The PDK used here is ASAP7 with modified .lib files: the timing, capacitance and power values were changed, while the .lef, .gds and wire RC files are unchanged. All results below are for the modified .lib, and differ from what the original PDK gives.

`src/rtl/mem_access_arbiter_pkg.sv`:
```
// Shared types for the memory-bus arbiter: FSM states, requester ids and the
// default address that signals end-of-test.
package mem_bus_pkg;

    localparam logic [15:0] HALT_ADDR_DEF = 16'hFF00;

    typedef enum logic [1:0] {
        ST_IDLE,
        ST_ACCESS,
        ST_RESP
    } arb_state_t;

    typedef enum logic {
        PORT_IF,
        PORT_DM
    } port_t;

endpackage

```
`src/rtl/mem_access_arbiter_rr_arb2.sv`:
```
// Two-way round-robin picker. req[0] is instruction fetch, req[1] is data.
// A lone request always wins; on a tie the port that did not win last time
// gets the grant. The last-grant register itself lives in the caller.
module rr_arb2
    import mem_bus_pkg::*;
(
    input  logic  [1:0] req,
    input  port_t       last_grant,
    output logic        grant_valid,
    output port_t       grant
);

    // Pick the winner from the current requests and the previous grant.
    always_comb begin
        grant_valid = |req;
        grant       = PORT_IF;
        case (req)
            2'b01:   grant = PORT_IF;
            2'b10:   grant = PORT_DM;
            2'b11:   grant = (last_grant == PORT_DM) ? PORT_IF : PORT_DM;
            default: grant = PORT_IF;
        endcase
    end

endmodule

```
`src/rtl/mem_access_arbiter.sv`:
```
// Serialises instruction-fetch and data requests onto one 16-bit memory port.
// Each access takes IDLE -> ACCESS -> RESP, so the port sustains one access
// every three cycles. A data write to HALT_ADDR freezes all further grants
// until reset.
//
// Handshake: a requester raises req with stable address/we/wdata and holds it
// until it sees its ack. The ack is a one-cycle pulse in the RESP cycle, and
// read data is valid in that same cycle and held afterwards. Requests are not
// sampled in RESP; a req still high when the FSM returns to IDLE is a new
// request.
module mem_access_arbiter
    import mem_bus_pkg::*;
#(
    parameter int                ADDR_W    = 16,
    parameter int                DATA_W    = 16,
    parameter logic [ADDR_W-1:0] HALT_ADDR = HALT_ADDR_DEF
) (
    input  logic              i_clk,
    input  logic              i_rst,
    input  logic              i_if_req,
    input  logic [ADDR_W-1:0] i_if_address,
    output logic              o_if_ack,
    output logic [DATA_W-1:0] o_if_data,
    input  logic              i_dm_req,
    input  logic              i_dm_we,
    input  logic [ADDR_W-1:0] i_dm_address,
    input  logic [DATA_W-1:0] i_dm_wdata,
    output logic              o_dm_ack,
    output logic [DATA_W-1:0] o_dm_rdata,
    output logic              o_mem_wr,
    output logic              o_mem_rd,
    output logic [ADDR_W-1:0] o_address,
    output logic [DATA_W-1:0] o_data,
    input  logic [DATA_W-1:0] i_data,
    output logic              o_busy,
    output logic              o_halted
);

    arb_state_t        state_q,      state_d;
    port_t             last_grant_q, last_grant_d;
    port_t             winner_q,     winner_d;
    logic              we_q,         we_d;
    logic              if_ack_q,     if_ack_d;
    logic              dm_ack_q,     dm_ack_d;
    logic [DATA_W-1:0] if_data_q,    if_data_d;
    logic [DATA_W-1:0] dm_rdata_q,   dm_rdata_d;
    logic              mem_wr_q,     mem_wr_d;
    logic              mem_rd_q,     mem_rd_d;
    logic [ADDR_W-1:0] address_q,    address_d;
    logic [DATA_W-1:0] data_q,       data_d;
    logic              halted_q,     halted_d;

    logic              grant_valid;
    port_t             grant;

    rr_arb2 u_rr_arb2 (
        .req         ({i_dm_req, i_if_req}),
        .last_grant  (last_grant_q),
        .grant_valid (grant_valid),
        .grant       (grant)
    );

    // State and registered outputs; reset abandons any in-flight access.
    always_ff @(posedge i_clk) begin
        if (i_rst) begin
            state_q      <= ST_IDLE;
            last_grant_q <= PORT_DM;
            winner_q     <= PORT_IF;
            we_q         <= 1'b0;
            if_ack_q     <= 1'b0;
            dm_ack_q     <= 1'b0;
            if_data_q    <= '0;
            dm_rdata_q   <= '0;
            mem_wr_q     <= 1'b0;
            mem_rd_q     <= 1'b0;
            address_q    <= '0;
            data_q       <= '0;
            halted_q     <= 1'b0;
        end else begin
            state_q      <= state_d;
            last_grant_q <= last_grant_d;
            winner_q     <= winner_d;
            we_q         <= we_d;
            if_ack_q     <= if_ack_d;
            dm_ack_q     <= dm_ack_d;
            if_data_q    <= if_data_d;
            dm_rdata_q   <= dm_rdata_d;
            mem_wr_q     <= mem_wr_d;
            mem_rd_q     <= mem_rd_d;
            address_q    <= address_d;
            data_q       <= data_d;
            halted_q     <= halted_d;
        end
    end

    // Next-state logic: grant in IDLE, strobe in ACCESS, ack in RESP.
    always_comb begin
        state_d      = state_q;
        last_grant_d = last_grant_q;
        winner_d     = winner_q;
        we_d         = we_q;
        if_ack_d     = 1'b0;
        dm_ack_d     = 1'b0;
        if_data_d    = if_data_q;
        dm_rdata_d   = dm_rdata_q;
        mem_wr_d     = 1'b0;
        mem_rd_d     = 1'b0;
        address_d    = address_q;
        data_d       = data_q;
        halted_d     = halted_q;

        case (state_q)
            ST_IDLE: begin
                if (grant_valid && !halted_q) begin
                    winner_d     = grant;
                    last_grant_d = grant;
                    state_d      = ST_ACCESS;
                    if (grant == PORT_IF) begin
                        address_d = i_if_address;
                        we_d      = 1'b0;
                        mem_rd_d  = 1'b1;
                    end else begin
                        address_d = i_dm_address;
                        we_d      = i_dm_we;
                        mem_wr_d  = i_dm_we;
                        mem_rd_d  = !i_dm_we;
                        if (i_dm_we) begin
                            data_d = i_dm_wdata;
                        end
                    end
                end
            end
            ST_ACCESS: begin
                state_d = ST_RESP;
                if (winner_q == PORT_IF) begin
                    if_ack_d  = 1'b1;
                    if_data_d = i_data;
                end else begin
                    dm_ack_d = 1'b1;
                    if (!we_q) begin
                        dm_rdata_d = i_data;
                    end else if (address_q == HALT_ADDR) begin
                        halted_d = 1'b1;
                    end
                end
            end
            ST_RESP: begin
                state_d = ST_IDLE;
            end
            default: begin
                state_d = ST_IDLE;
            end
        endcase
    end

    assign o_if_ack   = if_ack_q;
    assign o_if_data  = if_data_q;
    assign o_dm_ack   = dm_ack_q;
    assign o_dm_rdata = dm_rdata_q;
    assign o_mem_wr   = mem_wr_q;
    assign o_mem_rd   = mem_rd_q;
    assign o_address  = address_q;
    assign o_data     = data_q;
    assign o_busy     = (state_q != ST_IDLE);
    assign o_halted   = halted_q;

endmodule

```
`config.mk`:
```
export PLATFORM = asap7
export DESIGN_NAME = mem_access_arbiter
export DESIGN_NICKNAME = d
export VERILOG_FILES = /design/src/rtl/mem_access_arbiter_pkg.sv /design/src/rtl/mem_access_arbiter_rr_arb2.sv /design/src/rtl/mem_access_arbiter.sv
export SDC_FILE = /design/constraint.sdc
export NUM_CORES = 1
export LEC_CHECK = 0
export ABC_AREA = 0
export ABC_CLOCK_PERIOD_IN_PS = 229
export BUFFER_PORTS_ARGS = -buffer_cell BUFx2_ASAP7_75t_R
export CAP_MARGIN = 20
export CORE_ASPECT_RATIO = 0.5
export CORE_MARGIN = 1.2
export CORE_UTILIZATION = 50
export CORNER = TC
export CTS_CLUSTER_DIAMETER = 25
export DETAILED_ROUTE_END_ITERATION = 6
export PLACE_DENSITY = 0.81
export RECOVER_POWER = 50
export SLEW_MARGIN = 20
export SYNTH_ARGS = -nofsm -noshare
export SYNTH_HDL_FRONTEND = slang
export SYNTH_SLANG_ARGS = --single-unit
export TC_NLDM_LIB_FILES = /design/modified/asap7sc7p5t_AO_RVT_TT_nldm_211120.lib /design/modified/asap7sc7p5t_INVBUF_RVT_TT_nldm_220122.lib /design/modified/asap7sc7p5t_OA_RVT_TT_nldm_211120.lib /design/modified/asap7sc7p5t_SIMPLE_RVT_TT_nldm_211120.lib /design/modified/asap7sc7p5t_SEQ_RVT_TT_nldm_220123.lib
```
`constraint.sdc`:
```
# times in ps, capacitances in fF
create_clock -name i_clk -period 229 [get_ports i_clk]
set_input_delay 57.25 -clock i_clk [delete_from_list [all_inputs] [get_ports i_clk]]
set_output_delay 57.25 -clock i_clk [all_outputs]
set_load 1 [all_outputs]
```
`asap7_excerpts/config.mk`:
```
# From asap7/config.mk (excerpt)
# The design's config.mk overrides what is set with ?=.
export DONT_USE_CELLS          = *x1p*_ASAP7* *xp*_ASAP7*
export DONT_USE_CELLS          += SDF* ICG*
export IO_PLACER_H             ?= M4
export IO_PLACER_V             ?= M5
export PLACE_DENSITY ?= 0.60
export MIN_ROUTING_LAYER       ?= M2
export MIN_CLK_ROUTING_LAYER   ?= M4
export MAX_ROUTING_LAYER       ?= M7
```
`asap7_excerpts/tech.lef`:
```
# From asap7/lef/asap7_tech_1x_201209.lef (excerpt)
LAYER M1
  TYPE ROUTING ;
  DIRECTION VERTICAL ;
  PITCH 0.036 ;
  WIDTH 0.018 ;
END M1
LAYER M2
  TYPE ROUTING ;
  DIRECTION HORIZONTAL ;
  WIDTH 0.018 ;
  PITCH 0.045 0.036 ;
END M2
LAYER M3
  TYPE ROUTING ;
  DIRECTION VERTICAL ;
  PITCH 0.036 ;
  WIDTH 0.018 ;
END M3
LAYER M4
  TYPE ROUTING ;
  DIRECTION HORIZONTAL ;
  PITCH 0.048 ;
  WIDTH 0.024 ;
END M4
LAYER M5
  TYPE ROUTING ;
  DIRECTION VERTICAL ;
  PITCH 0.048 ;
  WIDTH 0.024 ;
END M5
LAYER M6
  TYPE ROUTING ;
  DIRECTION HORIZONTAL ;
  PITCH 0.064 ;
  WIDTH 0.032 ;
END M6
LAYER M7
  TYPE ROUTING ;
  DIRECTION VERTICAL ;
  PITCH 0.064 ;
  WIDTH 0.032 ;
  TYPE ROUTING ;
  DIRECTION VERTICAL ;
END M7
# From asap7/lef/asap7sc7p5t_28_R_1x_220121a.lef (excerpt)
SITE asap7sc7p5t
  CLASS CORE ;
  SIZE 0.054 BY 0.270 ;
END asap7sc7p5t
```
`asap7_excerpts/setRC.tcl`:
```
# From asap7/setRC.tcl (excerpt)
# kohm/um and fF/um, for estimates until the routed wires are extracted.
set_layer_rc -layer M2 -resistance 4.62311E-02 -capacitance 1.84542E-01
set_layer_rc -layer M3 -resistance 3.63251E-02 -capacitance 1.53955E-01
set_layer_rc -layer M4 -resistance 2.03083E-02 -capacitance 1.89434E-01
set_layer_rc -layer M5 -resistance 1.93005E-02 -capacitance 1.71593E-01
set_layer_rc -layer M6 -resistance 1.18619E-02 -capacitance 1.76146E-01
set_layer_rc -layer M7 -resistance 1.25311E-02 -capacitance 1.47030E-01
set_wire_rc -signal -resistance 3.23151E-02 -capacitance 1.73323E-01
set_wire_rc -clock -resistance 5.13971E-02 -capacitance 1.44549E-01
```
`asap7_excerpts/modified/cells.lib`:
```
/* Modified .lib (not the original ASAP7 values) */
/* An excerpt, not the whole library; the values are the modified ones that the flow read. Cells:
   for some kinds of gate, the type with the most total area after synthesis of run 1. Some cells of
   the worst setup path after layout of run 1 are included. Delay tables are given for some arcs of
   that path, cut to the rows and columns near its slews and loads. The other tables are samples,
   cut to their first index points. All files have the units and conditions of the first. Everything
   else is left out. */
/* /design/modified/asap7sc7p5t_AO_RVT_TT_nldm_211120.lib (modified) */
library (asap7sc7p5t_AO_RVT_TT_nldm_211120) {
  delay_model : table_lookup;
  capacitive_load_unit (1,ff);
  leakage_power_unit : "1pW";
  time_unit : "1ps";
  voltage_unit : "1V";
  nom_voltage : 0.7;
  lu_table_template (delay_template_7x7_x1) {
    variable_1 : input_net_transition;
    variable_2 : total_output_net_capacitance;
  }
  cell (AO21x1_ASAP7_75t_R) {
    area : 0.08748;
    leakage_power () {
      value : 179.573;
    }
    pin (Y) {
      direction : output;
      function : "(A1 * A2) + (B)";
      timing () {
        related_pin : "A1";
        timing_sense : positive_unate;
        timing_type : combinational;
        cell_rise (delay_template_7x7_x1) {
          index_1 ("5, 10");
          index_2 ("0.72, 1.44");
          values ( \
            "11.4434, 13.6894", \
            "12.2038, 14.4487" \
          );
        }
      }
    }
    pin (A1) {
      direction : input;
      capacitance : 0.683911;
    }
    pin (A2) {
      direction : input;
      capacitance : 0.701125;
    }
    pin (B) {
      direction : input;
      capacitance : 0.702007;
    }
  }
}
/* /design/modified/asap7sc7p5t_INVBUF_RVT_TT_nldm_220122.lib (modified) */
library (asap7sc7p5t_INVBUF_RVT_TT_nldm_211120) {
  lu_table_template (delay_template_7x7_x1) {
    variable_1 : input_net_transition;
    variable_2 : total_output_net_capacitance;
  }
  power_lut_template (power_template_7x7_x1) {
    variable_1 : input_transition_time;
    variable_2 : total_output_net_capacitance;
  }
  cell (BUFx2_ASAP7_75t_R) {
    area : 0.0729;
    leakage_power () {
      value : 231.924;
    }
    pin (Y) {
      direction : output;
      function : "A";
      timing () {
        related_pin : "A";
        timing_sense : positive_unate;
        timing_type : combinational;
        cell_rise (delay_template_7x7_x1) {
          index_1 ("10, 20");
          index_2 ("1.44, 2.88");
          values ( \
            "17.2338, 20.2232", \
            "20.209, 23.2187" \
          );
        }
      }
    }
    pin (A) {
      direction : input;
      capacitance : 0.721277;
    }
  }
  cell (BUFx3_ASAP7_75t_R) {
    area : 0.08748;
    pin (Y) {
      direction : output;
      function : "A";
      timing () {
        related_pin : "A";
        timing_sense : positive_unate;
        timing_type : combinational;
        cell_fall (delay_template_7x7_x1) {
          index_1 ("10, 20, 40, 80");
          index_2 ("2.88, 5.76");
          values ( \
            "18.7154, 22.1345", \
            "22.0551, 25.4552", \
            "27.8074, 31.3203", \
            "35.7699, 39.4877" \
          );
        }
      }
    }
    pin (A) {
      direction : input;
      capacitance : 0.849947;
    }
  }
  cell (INVx1_ASAP7_75t_R) {
    area : 0.04374;
    leakage_power () {
      value : 83.9004;
    }
    pin (Y) {
      direction : output;
      function : "!A";
      timing () {
        related_pin : "A";
        timing_sense : negative_unate;
        timing_type : combinational;
        cell_rise (delay_template_7x7_x1) {
          index_1 ("5, 10");
          index_2 ("0.72, 1.44, 2.88");
          values ( \
            "4.07522, 5.80634, 9.18954", \
            "5.13262, 6.85338, 10.2146" \
          );
        }
      }
      internal_power () {
        related_pin : "A";
        rise_power (power_template_7x7_x1) {
          index_1 ("5, 10, 20");
          index_2 ("0.72, 1.44");
          values ( \
            "0.110634, 0.113529", \
            "0.105776, 0.108507", \
            "0.104072, 0.105798" \
          );
        }
      }
    }
    pin (A) {
      direction : input;
      capacitance : 0.77491;
    }
  }
}
/* /design/modified/asap7sc7p5t_OA_RVT_TT_nldm_211120.lib (modified) */
library (asap7sc7p5t_OA_RVT_TT_nldm_211120) {
  lu_table_template (delay_template_7x7_x1) {
    variable_1 : input_net_transition;
    variable_2 : total_output_net_capacitance;
  }
  power_lut_template (power_template_7x7_x1) {
    variable_1 : input_transition_time;
    variable_2 : total_output_net_capacitance;
  }
  cell (OA211x2_ASAP7_75t_R) {
    area : 0.11664;
    leakage_power () {
      value : 218.655;
    }
    pin (Y) {
      direction : output;
      function : "(A1 * B * C) + (A2 * B * C)";
      timing () {
        related_pin : "A1";
        timing_sense : positive_unate;
        timing_type : combinational;
        cell_rise (delay_template_7x7_x1) {
          index_1 ("5, 10");
          index_2 ("1.44, 2.88");
          values ( \
            "24.2258, 28.0812", \
            "25.5233, 29.3835" \
          );
        }
      }
      internal_power () {
        related_pin : "C";
        when : "(!A1 * A2 * B)";
        rise_power (power_template_7x7_x1) {
          index_1 ("5, 10");
          index_2 ("1.44, 2.88, 5.76");
          values ( \
            "0.155083, 0.160177, 0.166686", \
            "0.153459, 0.158668, 0.165623" \
          );
        }
      }
    }
    pin (A1) {
      direction : input;
      capacitance : 0.53202;
    }
    pin (A2) {
      direction : input;
      capacitance : 0.56343;
    }
    pin (B) {
      direction : input;
      capacitance : 0.429255;
    }
    pin (C) {
      direction : input;
      capacitance : 0.440855;
    }
  }
}
/* /design/modified/asap7sc7p5t_SIMPLE_RVT_TT_nldm_211120.lib (modified) */
library (asap7sc7p5t_SIMPLE_RVT_TT_nldm_211120) {
  lu_table_template (delay_template_7x7_x1) {
    variable_1 : input_net_transition;
    variable_2 : total_output_net_capacitance;
  }
  cell (AND2x2_ASAP7_75t_R) {
    area : 0.08748;
    leakage_power () {
      value : 229.173;
    }
    pin (Y) {
      direction : output;
      function : "(A * B)";
      timing () {
        related_pin : "A";
        timing_sense : positive_unate;
        timing_type : combinational;
        cell_rise (delay_template_7x7_x1) {
          index_1 ("5, 10, 20");
          index_2 ("1.44, 2.88");
          values ( \
            "15.3048, 18.127", \
            "16.2589, 19.0726", \
            "18.0771, 20.886" \
          );
        }
      }
    }
    pin (A) {
      direction : input;
      capacitance : 0.671823;
    }
    pin (B) {
      direction : input;
      capacitance : 0.731588;
    }
  }
  cell (NAND2x1_ASAP7_75t_R) {
    area : 0.08748;
    leakage_power () {
      value : 183.383;
    }
    pin (Y) {
      direction : output;
      function : "(!A) + (!B)";
      timing () {
        related_pin : "A";
        timing_sense : negative_unate;
        timing_type : combinational;
        cell_rise (delay_template_7x7_x1) {
          index_1 ("10, 20");
          index_2 ("0.72, 1.44");
          values ( \
            "11.9716, 15.0025", \
            "15.5932, 18.567" \
          );
        }
      }
    }
    pin (A) {
      direction : input;
      capacitance : 1.17832;
    }
    pin (B) {
      direction : input;
      capacitance : 1.17849;
    }
  }
  cell (NOR2x1_ASAP7_75t_R) {
    area : 0.08748;
    leakage_power () {
      value : 114.888;
    }
    pin (Y) {
      direction : output;
      function : "(!A * !B)";
      timing () {
        related_pin : "A";
        timing_sense : negative_unate;
        timing_type : combinational;
        cell_rise (delay_template_7x7_x1) {
          index_1 ("5, 10, 20");
          index_2 ("0.72, 1.44");
          values ( \
            "8.54645, 11.13", \
            "9.93105, 12.535", \
            "12.1294, 15.0269" \
          );
        }
      }
    }
    pin (A) {
      direction : input;
      capacitance : 1.38188;
    }
    pin (B) {
      direction : input;
      capacitance : 1.40371;
    }
  }
  cell (OR4x1_ASAP7_75t_R) {
    area : 0.10206;
    leakage_power () {
      value : 155.447;
    }
    pin (Y) {
      direction : output;
      function : "(A) + (B) + (C) + (D)";
      timing () {
        related_pin : "A";
        timing_sense : positive_unate;
        timing_type : combinational;
        cell_rise (delay_template_7x7_x1) {
          index_1 ("5, 10, 20");
          index_2 ("0.72, 1.44");
          values ( \
            "8.50279, 10.4342", \
            "9.57058, 11.4928", \
            "11.407, 13.3304" \
          );
        }
      }
    }
    pin (A) {
      direction : input;
      capacitance : 0.745219;
    }
    pin (B) {
      direction : input;
      capacitance : 0.689819;
    }
    pin (C) {
      direction : input;
      capacitance : 0.684721;
    }
    pin (D) {
      direction : input;
      capacitance : 0.70904;
    }
  }
}
/* /design/modified/asap7sc7p5t_SEQ_RVT_TT_nldm_220123.lib (modified) */
library (asap7sc7p5t_SEQ_RVT_TT_nldm_220123) {
  lu_table_template (delay_template_7x7) {
    variable_1 : input_net_transition;
    variable_2 : total_output_net_capacitance;
  }
  power_lut_template (passive_power_template_7x1) {
    variable_1 : input_transition_time;
  }
  cell (DFFHQNx1_ASAP7_75t_R) {
    area : 0.2916;
    leakage_power () {
      value : 473.258;
    }
    pin (QN) {
      direction : output;
      function : "IQN";
      timing () {
        related_pin : "CLK";
        timing_sense : non_unate;
        timing_type : rising_edge;
        cell_fall (delay_template_7x7) {
          index_1 ("20, 40");
          index_2 ("1.44, 2.88, 5.76");
          values ( \
            "45.0679, 51.803, 61.8711", \
            "49.6278, 56.3615, 66.4313" \
          );
        }
      }
    }
    pin (CLK) {
      direction : input;
      capacitance : 0.512715;
      internal_power () {
        when : "(!D * !QN)";
        fall_power (passive_power_template_7x1) {
          index_1 ("5, 10");
          values ( \
            "0.441854, 0.439212" \
          );
        }
      }
    }
    pin (D) {
      direction : input;
      capacitance : 0.603528;
    }
    ff (IQN,IQNN) {
      clocked_on : "CLK";
      next_state : "!D";
    }
  }
}
```
Results with the modified .lib:
# Word-level counts from Yosys, hierarchy flattened
# Index checks and enable logic that the tools add are counted.
[op_classes]
n_eq_ne = 5
n_mux = 9
bitwise_logic = 5
reduce_logical = 13
[op_table]
columns = ["operator", "count"]
rows = [
  ["16-bit equality test (second input constant)", 1],
  ["16-bit two-way mux", 1],
  ["4-bit AND reduction", 2],
  ["1-bit two-way mux", 5],
  ["1-bit NOT", 5],
  ["2-bit equality test (second input constant)", 2],
  ["2-bit case mux with 2 select lines", 1],
  ["2-bit AND reduction", 2],
  ["2-bit OR reduction", 2],
  ["3-bit AND reduction", 1],
  ["3-bit OR reduction", 1],
  ["2-bit by 1-bit equality test with 1-bit output (second input constant)", 1],
  ["1-bit logical NOT", 2],
  ["2-bit logical NOT", 1],
  ["2-bit two-way mux", 1],
  ["2-bit != test (second input constant)", 1],
  ["1-bit case mux with 2 select lines", 1],
  ["2-bit nonzero test", 1],
  ["1-bit logical AND", 1],
]
[word_totals]
ff_bits = 74
inputBits = 69
elab_cells = 45

# Longest topological paths before layout
# Gate-level depths: netlist of run 1.
[logic_depth]
word_depth = 4
mapped_depth = 6
depth_no_buf = 4

# Cells and area by module
# A second synthesis of run 1 with hierarchy kept.
[hier_totals]
cells_unflattened = 364
area_unflattened_um2 = 46.816
[modules_own_cells]
columns = ["module", "n_inst", "cells_per_inst", "area_per_inst_um2", "seq_area_each_um2"]
rows = [
  ["mem_access_arbiter", 1, 361, 46.569, 21.578],
  ["rr_arb2", 1, 3, 0.248, 0.000],
]

# Worst setup path before layout of run 1
# No wires, ideal clock.
[synth_timing]
path_kind = "reg-to-reg"
startpoint = "register state_q[0]"
endpoint = "register address_q[12] (netlist: o_address[12])"
arrival_time_ps = 191.8
t_required_ps = 214.8
path_slack_ps = 23.1
path_stages_with_launch = 7
period_less_slack_ps = 205.9
cell_sequence = "DFFHQNx1 > AND3x2 > OA21x2 > BUFx6f > BUFx4f > OA21x2 > OA21x2"
[synth_via]
elab_chain_cells = 2
[synth_rtl]
columns = ["item", "line", "rtl"]
rows = [
  ["start: declaration", "mem_access_arbiter.sv:39", "arb_state_t state_q, state_d;"],
  ["start signal: assignment", "mem_access_arbiter.sv:80", "state_q <= state_d;"],
  ["2-bit logical NOT", "mem_access_arbiter.sv:112", "case (state_q)"],
  ["2-bit AND reduction (no line)", "n/a", ""],
  ["end signal: assignment", "mem_access_arbiter.sv:90", "address_q <= address_d;"],
  ["end: declaration", "mem_access_arbiter.sv:49", "logic [ADDR_W-1:0] address_q, address_d;"],
]
# Every way passes these cells.
# A chain may end at the register's enable or synchronous reset.

# Worst setup path after layout of run 1
[layout_timing]
startpoint = "register state_q[0]"
endpoint = "output port o_busy"
[layout_via]
elab_chain_cells = 1
[layout_rtl]
columns = ["item", "line", "rtl"]
rows = [
  ["2-bit nonzero test", "mem_access_arbiter.sv:164", "assign o_busy = (state_q != ST_IDLE);"],
  ["end: declaration", "mem_access_arbiter.sv:35", "output logic o_busy,"],
]
# Every way passes these cells.

# The excerpt's cells in the synthesized netlist of run 1
[synth_cells_by_type]
columns = ["lib_cell", "count", "area_um2"]
rows = [
  ["DFFHQNx1", 74, 21.578],
  ["OA211x2", 50, 5.832],
  ["INVx1", 77, 3.368],
  ["NAND2x1", 35, 3.062],
  ["AO21x1", 32, 2.799],
  ["AND2x2", 17, 1.487],
  ["BUFx2", 17, 1.239],
  ["OR4x1", 5, 0.510],
  ["BUFx3", 2, 0.175],
  ["NOR2x1", 2, 0.175],
  ["types not in the excerpt (12)", 54, 5.788],
  ["total", 365, 46.014],
]

# Worst setup path after layout of run 1, arc by arc
# With extracted wires. A load is pins plus wire; the timer also models wire resistance, so a delay can differ from the table's value at that load.
[layout_path_start]
path_kind = "reg-to-output"
launch_clk_at_ps = 58.7
[layout_arcs]
columns = ["lib_cell", "arc", "edge_in_out", "wire_delay_in_ps", "input_transition_ps", "fanout", "load_fF", "arc_delay_ps"]
rows = [
  ["DFFHQNx1", "CLK to QN", "rise to fall", 0.0, 21.6, 2, 1.78, 47.0],
  ["BUFx3", "A to Y", "fall to fall", 0.1, 22.6, 5, 4.30, 24.4],
  ["NAND2x1", "A to Y", "fall to rise", 0.2, 13.6, 1, 0.96, 14.3],
  ["BUFx2", "A to Y", "rise to rise", 0.1, 18.7, 1, 1.12, 19.1],
]
[layout_path_end]
arrival_time_ps = 164.0
t_required_ps = 171.8
path_slack_ps = 7.8

Results with the modified .lib:
==> results of run 1 <==
critical path: stages, from the launching register on:
cell	delay, ps
DFFHQNx1	47
BUFx3	24
NAND2x1	14
BUFx2	19
sequential cells by signal, summed over array words and instances (netlist names), 2 cells and up:
signal / cells
o_address: 16
o_data: 16
o_dm_rdata: 16
o_if_data: 16
state_q: 2
metrics by stage:
stage               area (µm²)  std cells  hold WS (ps)  setup WS (ps)  utilization [%]
floorplan                 46.0        365          45.6           23.1                -
global placement          56.8        539          49.3           13.6             65.0
detailed placement        56.8        539          49.7           11.9             65.0
CTS                       58.7        555          14.4           5.27             67.1
global route              58.5        555          12.4         0.0760             66.9
finish                    58.5        555          16.2           7.80             66.9
cells in the final DEF, fill, tap and decap left out, drive strengths merged:
| master | instances |
|---|---|
| AND3 | 3 |
| AOI21 | 1 |
| NOR2 | 2 |
| AO21 | 32 |
| OAI21 | 2 |
| INV | 80 |
| OA21 | 36 |
| OAI22 | 1 |
| OR5 | 1 |
| OR3 | 3 |
| NAND2 | 36 |
| BUF | 163 |
| DFFHQN | 74 |
| AND2 | 18 |
| OR4 | 5 |
| OA211 | 50 |
how the worst max path moves through the flow:
stage                                  startpoint                          to  cells past startpoint
final                     state_q[0]$_SDFFE_PP0P_                      o_busy                      3
after global routing      state_q[0]$_SDFFE_PP0P_                      o_busy                      3
after CTS                 state_q[0]$_SDFFE_PP0P_                      o_busy                      3
after detailed placement                 i_dm_req      o_data[6]$_SDFFE_PP0P_                      4
after global placement                   i_dm_req      o_data[4]$_SDFFE_PP0P_                      4
after floorplan           state_q[0]$_SDFFE_PP0P_  o_address[12]$_SDFFE_PP0P_                      6
layer usage:
| layer | GRT usage [%] | part of all wire, % | up-vias |
|---|---|---|---|
| M7 | 0 | 0 | - |
| M6 | 0 | 0 | 0 |
| M5 | 4.54 | 8.2 | 0 |
| M4 | 4.22 | 10 | 100 |
| M3 | 15.6 | 45 | 240 |
| M2 | 17.0 | 36 | 1803 |
| M1 | - | - | 1463 |
area by class of cell:
class / instances / area [µm²] / share of cell area, %
sequential: 74 / 21.6 / 36.9
multi-input combinational: 190 / 19.0 / 32.4
timing repair buffer: 150 / 11.3 / 19.3
inverter: 77 / 3.37 / 5.76
clock buffer: 13 / 1.66 / 2.84
tap: 48 / 1.40 / 2.39
clock inverter: 3 / 0.204 / 0.349
report_power, final:
| group | internal, µW | switching (µW) |
|---|---|---|
| registers | 326 | 18.7 |
| clock network | 114 | 148 |
| logic | 90.1 | 98.1 |
logic make-up after synthesis:
family | count (synthesis) | share of synthesized area, %
compound gates | 122 | 27.8
buf+inv | 101 | 11.9
flops | 74 | 46.9
simple gates | 68 | 13.4
==> flow_metrics.py, run 1 <==
metrics = {
    "outcome": {
        "outcome": "complete, no violations",
    },
    "logic_synthesis": {
        "synth_most_common_cell": "INVx1",
        "ys.flop_type": "DFFHQNx1",
        "synth.cell_area_um2": 46.0,
        "synth_nets": 434,
        "async_flop_share_pct": 0,
        "yosysTopAreaCellShare_pct": 46.9,
        "synth.area.top_cells": "DFFHQNx1 (47%), OA211x2 (13%), OA21x2 (8.0%)",
        "yosysWarnings": 1,
        "ys_ff_latch": 74,
        "avgSynthCellArea_um2": 0.126,
        "ys_top_cells_by_count": "INVx1 (77), DFFHQNx1 (74), OA211x2 (50)",
        "ys_seq_area_share_pct": 46.9,
        "synth_cell_type_count": 22,
        "synthCells": 365,
        "netlist.top_cell.by_area": "DFFHQNx1",
    },
    "min_path": {
        "min_path_type": "input pin to flop",
        "holdPathStages": 2,
        "hold_start": "i_rst",
        "holdPathEnd": "we_q$_SDFFE_PP0P_",
    },
    "timing": {
        "clock.fmax_mhz": 4520,
        "fin_crit_ps": 221,
        "slew_headroom_pct": 69.0,
        "period_share_pct": 96.6,
        "hold_viol_final": 0,
        "worst_slew_pin_slew_ps": 99.1,
        "rsz0062_at_grt": "false",
        "setup_viol": 0,
        "fin_setup_tns_ps": 0,
        "skew_ps": 4.62,
        "final_max_slew_viol_count": 0,
    },
    "grt": {
        "grt_remaining_overflow": 0,
        "grt_max_degree": 34,
        "grt_pass1_vias": 3482,
        "grt_pass1_wl_um": 1610,
        "grt_usage_pct": 8.45,
    },
    "setup_path": {
        "critPathArrivalTime_ps": 164,
        "cp_max_fo": 5,
        "reg2regPathDepth": 5,
        "required_ps": 172,
        "r2r-start": "state_q[1]$_SDFFE_PP0P_",
        "rrSetupSlack_ps": 14,
        "crit_path_end_kind": "output pin",
        "start_kind": "flop",
        "r2r-end": "o_data[3]$_SDFFE_PP0P_",
        "worst-setup-path-type": "flop to output pin",
    },
    "run": {
        "maxCapViolations": 0,
    },
    "clock_tree": {
        "clock_latency_ps": 60,
        "holdBufCountCts": 0,
        "clkTransAtPathRegs_ps": 22,
        "cts_setup_buffers": 0,
        "cts.path.max_buffers": 2,
        "numClockSinks": 74,
        "htree_levels": 3,
        "clockRootBuffer": "BUFx4",
        "cts_resized": 0,
        "cts_tree": "built",
        "cts_buffers": 9,
    },
    "floorplan": {
        "coreArea_um2": 87.5,
        "start_util_pct": 52.6,
        "row_count": 24,
        "die_area_um2": 147,
        "fp.dieH_um": 9.18,
        "io_pins": 139,
        "die_w_um": 16.0,
    },
    "final_layout": {
        "final_layout_size_suffix_gt1_share_pct": 53.6,
        "nets": 571,
        "fill_cells": 491,
        "antenna_cells": 0,
        "area_growth_pct": 27.2,
    },
    "placed_design": {
        "place_congestion": 0.524,
        "dp_hpwl_um": 768,
        "port_buffers": 138,
    },
    "routing": {
        "drt-total-wl_um": 1020,
        "antenna_left": 0,
        "dr.pass1.iters": 4,
        "drtIter0Drc": 80,
        "vias": 3606,
        "route.detailed.drc": 0,
        "wl_m3_um": 457,
        "via_per_inst": 6.50,
        "wl_m2_um": 370,
        "m4_length_um": 104,
        "routedWlPerCell_um": 1.83,
    },
    "power": {
        "total_power_uw": 794,
        "ir_drop_uv": 4420,
        "power_density_nw_per_um2": 13600,
        "cellLeakagePower_uw": 0.0961,
    },
}
Power figures use the tool's default switching activity.
==> run 2: changes to the inputs <==
--- a/constraint.sdc
+++ b/constraint.sdc
@@ -4,2 +4,2 @@
 set_output_delay 57.25 -clock i_clk [all_outputs]
-set_load 1 [all_outputs]
+set_load 2 [all_outputs]
Results with the modified .lib:
==> run 2 against run 1 <==
Compared with the run above: clock-buffer cell count unchanged; die area is the same; largest cell class unchanged; final cell count down 0.18%; global-route usage is the same; clock skew is essentially flat; maximum frequency rose by 0.61%; critical endpoint unchanged; sequential cell count did not move; sequential power is essentially flat.
==> flow_metrics.py, run 2 (synthesis gave the netlist of run 1 again) <==
metrics = {
    "outcome": {
        "outcome": "complete, no violations",
    },
    "timing": {
        "setup_viol": 0,
        "slew_headroom_pct": 68.7,
        "fin_crit_ps": 220,
        "hold_viol_final": 0,
        "period_share_pct": 96.0,
        "clock.fmax_mhz": 4550,
        "final_max_slew_viol_count": 0,
        "worst_slew_pin_slew_ps": 100,
        "skew_ps": 4.58,
        "fin_setup_tns_ps": 0,
        "rsz0062_at_grt": "false",
    },
    "final_layout": {
        "area_growth_pct": 27.2,
        "antenna_cells": 0,
        "multiInputGateArea_um2": 19.0,
        "mostFrequentLayoutCell": "BUFx2",
        "register_area_um2": 21.6,
        "final_layout_size_suffix_gt1_share_pct": 53.8,
        "mostFrequentLayoutCells": "BUFx2 (140), INVx1 (77), DFFHQNx1 (73)",
        "nets": 570,
        "post-route-util_pct": 66.9,
        "fill_cells": 491,
    },
    "floorplan": {
        "row_count": 24,
        "die_area_um2": 147,
        "start_util_pct": 52.6,
        "coreArea_um2": 87.5,
        "die_w_um": 16.0,
        "fp.dieH_um": 9.18,
        "io_pins": 139,
    },
    "routing": {
        "m4_length_um": 103,
        "dr.pass1.iters": 4,
        "drtIter0Drc": 87,
        "wl_m3_um": 456,
        "vias": 3590,
        "via_per_inst": 6.48,
        "drt-total-wl_um": 1020,
        "routedWlPerCell_um": 1.83,
        "antenna_left": 0,
        "wl_m2_um": 372,
        "route.detailed.drc": 0,
    },
    "setup_path": {
        "critPathSlowestCell": "DFFHQNx2",
        "crit_path_end_kind": "output pin",
        "worst-setup-path-type": "flop to output pin",
        "critPathArrivalTime_ps": 163,
        "required_ps": 172,
        "cpPeakStageDelay_ps": 62,
        "start_kind": "flop",
        "cp_max_fo": 6,
        "path_cells": "NAND2x1, BUFx2",
        "worst-path-buf-inv": 1,
        "crit_family": "flip-flops",
    },
    "power": {
        "power_density_nw_per_um2": 13800,
        "power_frac_clock_pct": 32.5,
        "cellLeakagePower_uw": 0.0962,
        "power_frac_comb_pct": 24.7,
        "ir_drop_uv": 4430,
        "pwr-share-seq_pct": 42.9,
        "internal-power_uw": 530,
        "total_power_uw": 806,
        "swShare_pct": 34.2,
        "switchingPower_uw": 275,
    },
    "clock_tree": {
        "cts.path.max_buffers": 2,
        "numClockSinks": 74,
        "htree_levels": 3,
        "clkTransAtPathRegs_ps": 22,
        "holdBufCountCts": 0,
        "clock_latency_ps": 60,
        "cts_tree": "built",
        "cts_buffers": 9,
        "clockRootBuffer": "BUFx4",
    },
    "run": {
        "maxCapViolations": 0,
    },
    "placed_design": {
        "dp_hpwl_um": 768,
        "port_buffers": 138,
        "place_congestion": 0.524,
    },
    "grt": {
        "top_usage_layer": "M2",
        "use_m3_pct": 15.6,
        "grt_usage_pct": 8.45,
        "use_m2_pct": 17.0,
        "grt_max_degree": 34,
        "grt_pass1_vias": 3482,
        "grt_remaining_overflow": 0,
        "grt_pass1_wl_um": 1610,
        "m4_usage_pct": 4.22,
    },
    "min_path": {
        "min_path_type": "input pin to flop",
    },
}
## run 2: cell types whose count changed in the layout (fill, tap and decap cells not counted)
cell / change
DFFHQNx2: +1
BUFx3: -1
BUFx6f: +1
DFFHQNx1: -1
BUFx2: -1
## run 2: repair_timing
| action | 4_1_cts | 5_1_grt |
|---|---|---|
| setup buffers | 0 | 0 |
| gates resized for setup | 0 | 1 |
| endpoints found under the setup margin | 0 | 1 |
| hold endpoints to repair | 0 | 0 |
## run 2: worst paths after layout
kind | startpoint | to | slack [ps] | depth (start not counted)
max | state_q[0]$_SDFFE_PP0P_ | o_busy | 9 | 2
min | i_rst | we_q$_SDFFE_PP0P_ | 16 | 2
max reg2reg | state_q[1]$_SDFFE_PP0P_ | o_dm_rdata[10]$_SDFFE_PP0P_ | 19 | 5
min reg2reg | o_address[10]$_SDFFE_PP0P_ | o_halted$_SDFFE_PP0P_ | 49 | 2
## run 2: per-layer routing
metal	vias to the layer above	share of wire, %
M7	-	0
M6	0	0
M5	0	8.2
M4	100	10
M3	232	45
M2	1797	37
M1	1461	-
## run 2: power by group through the flow
| stage | logic (µW) | registers [µW] | clock network [µW] |
|---|---|---|---|
| final | 199 | 345 | 262 |
| after detailed placement | 201 | 357 | 0 |
| after CTS | 202 | 345 | 264 |
| after global placement | 200 | 357 | 0 |
| after global routing | 210 | 347 | 277 |
| after floorplan | 141 | 356 | 0 |
## run 2: per-stage QoR
step / instance area (µm²) / cells / hold WS [ps] / worst slack (ps)
after floorplan: 46.0 / 365 / 45.6 / 23.1
after global placement: 56.8 / 539 / 49.3 / 13.6
after detailed placement: 56.8 / 539 / 49.7 / 11.9
after CTS: 58.7 / 555 / 14.4 / 3.15
after global routing: 58.5 / 554 / 12.4 / 1.64
final: 58.5 / 554 / 16.1 / 9.14
## run 2: cell type report
class / count / share of cell area [%]
clock buffer: 13 / 2.84
multi-input combinational: 190 / 32.4
timing repair buffer: 149 / 19.3
sequential: 74 / 36.9
tap: 48 / 2.39
clock inverter: 3 / 0.349
inverter: 77 / 5.76
## run 2: worst register-to-register path, delay by kind of cell (launching register included)
kind / cells / stage delay (ps)
buffers and inverters: 2 / 58
AOI/OAI and AO/OA: 1 / 28
DFF: 1 / 57
and+or+nand+nor: 2 / 57
==> run 3: changes to the inputs <==
Settings changed: CORE_ASPECT_RATIO 0.5 to 0.8, CORE_MARGIN 1.2 to not set.
Results with the modified .lib:
==> run 3 against run 2 <==
Compared with the run above: global-route usage is 0.47 points higher; critical path depth stayed put; die area is 8.2% lower; sequential cell count stayed put; clock skew is 0.11 ps higher; utilization is 1.5 points lower; largest cell class unchanged; largest power group unchanged.
==> flow_metrics.py, run 3 (synthesis gave the netlist of run 1 again) <==
metrics = {
    "final_layout": {
        "fin_area_um2": 58.6,
        "final_layout_size_suffix_gt1_share_pct": 53.6,
        "multiInputGateArea_um2": 19.0,
        "fill_cells": 524,
        "register_area_um2": 21.6,
        "area_growth_pct": 27.3,
        "nets": 571,
        "mostFrequentLayoutCell": "BUFx2",
        "mostFrequentLayoutCells": "BUFx2 (139), INVx1 (77), DFFHQNx1 (73)",
        "antenna_cells": 0,
    },
    "floorplan": {
        "io_pins": 139,
        "row_count": 31,
        "fp.dieH_um": 10.6,
        "start_util_pct": 51.4,
        "die_area_um2": 135,
        "coreArea_um2": 89.5,
        "die_w_um": 12.7,
    },
    "setup_path": {
        "cp_max_fo": 6,
        "worst-path-buf-inv": 1,
        "crit_family": "flip-flops",
        "start_kind": "flop",
        "crit_path_end_kind": "output pin",
        "path_cells": "NAND2x1, BUFx2",
        "critPathSlowestCell": "DFFHQNx2",
        "worst-setup-path-type": "flop to output pin",
        "cpPeakStageDelay_ps": 63,
        "required_ps": 172,
        "rrSetupSlack_ps": 17,
        "critPathArrivalTime_ps": 164,
    },
    "grt": {
        "grt_pass1_wl_um": 1590,
        "grt_max_degree": 34,
        "grt_pass1_vias": 3486,
        "m4_usage_pct": 5.24,
        "grt_usage_pct": 8.91,
        "use_m3_pct": 15.2,
        "use_m2_pct": 19.9,
        "top_usage_layer": "M2",
        "grt_remaining_overflow": 0,
    },
    "timing": {
        "fin_crit_ps": 221,
        "fin_setup_tns_ps": 0,
        "rsz0062_at_grt": "false",
        "skew_ps": 4.69,
        "period_share_pct": 96.5,
        "setup_viol": 0,
        "final_max_slew_viol_count": 0,
        "clock.fmax_mhz": 4530,
        "hold_viol_final": 0,
        "slew_headroom_pct": 69.1,
        "worst_slew_pin_slew_ps": 98.8,
    },
    "placed_design": {
        "place_congestion": 0.548,
        "dp_hpwl_um": 750,
        "port_buffers": 138,
        "place_area_um2": 57.3,
    },
    "clock_tree": {
        "holdBufCountCts": 0,
        "numClockSinks": 74,
        "clock_latency_ps": 59,
        "clkTransAtPathRegs_ps": 24,
        "cts_tree": "built",
        "cts_setup_buffers": 0,
        "cts.path.max_buffers": 2,
        "htree_levels": 3,
        "clockRootBuffer": "BUFx4",
        "cts_buffers": 9,
    },
    "min_path": {
        "min_path_type": "input pin to flop",
    },
    "run": {
        "maxCapViolations": 0,
    },
    "power": {
        "ir_drop_uv": 5860,
        "power_density_nw_per_um2": 13000,
        "cellLeakagePower_uw": 0.0952,
        "total_power_uw": 764,
    },
    "routing": {
        "antenna_left": 0,
        "via_per_inst": 6.28,
        "drt-total-wl_um": 971,
        "vias": 3567,
        "drtIter0Drc": 73,
        "dr.pass1.iters": 3,
        "route.detailed.drc": 0,
        "routedWlPerCell_um": 1.71,
    },
    "outcome": {
        "outcome": "complete, no violations",
    },
}
-- run 3: cell types whose count changed in the layout (fill, tap and decap cells not counted), sizes merged --
| cell | before | now |
|---|---|---|
| BUF | 162 | 160 |
| INV | 80 | 82 |
-- run 3: cell type report --
type	count	area share, %
clock buffer	10	1.87
timing repair buffer	150	19.4
clock inverter	5	0.573
tap	62	3.09
multi-input combinational	190	32.4
inverter	77	5.75
sequential	74	36.9
-- run 3: path summary, 6_finish.rpt --
kind / startpoint / end / cells past startpoint
max reg2reg: state_q[0]$_SDFFE_PP0P_ / o_address[10]$_SDFFE_PP0P_ / 5
min reg2reg: o_halted$_SDFFE_PP0P_ / o_halted$_SDFFE_PP0P_ / 1
min: i_dm_we / o_mem_rd$_SDFF_PP0_ / 3
max: state_q[0]$_SDFFE_PP0P_ / o_busy / 2
-- run 3: worst min-delay path, stage by stage --
cell and delay [ps]:
BUFx2 13, INVx1 4, OA21x2 20
-- run 3: report_power, final --
group,internal [µW],switching [µW]
registers,326,19.4
logic,90.4,108
clock network,76.8,143
total,493,270
-- run 3: routing by layer --
layer	wire length [µm]	part of all wire, %	vias to the layer above
M1	-	-	1462
M2	380	39	1779
M3	397	41	260
M4	139	14	66
M5	55	5.7	0
M6	0	0	0
M7	0	0	-
-- run 3: through the flow --
stage | worst slack, ps | utilization (%) | hold WS, ps | instances
after floorplan | 23.1 | - | 45.6 | 365
after global placement | 15.2 | 64.0 | 48.3 | 554
after detailed placement | 13.3 | 64.0 | 48.8 | 554
after CTS | 2.59 | 65.6 | 21.5 | 569
after global routing | 1.37 | 65.4 | 19.7 | 568
final | 8.02 | 65.4 | 22.1 | 568
-- run 3: repair_timing --
action	CTS	global route
resized for setup	0	1
endpoints found under the hold margin	0	0
endpoints found under the setup margin	0	1
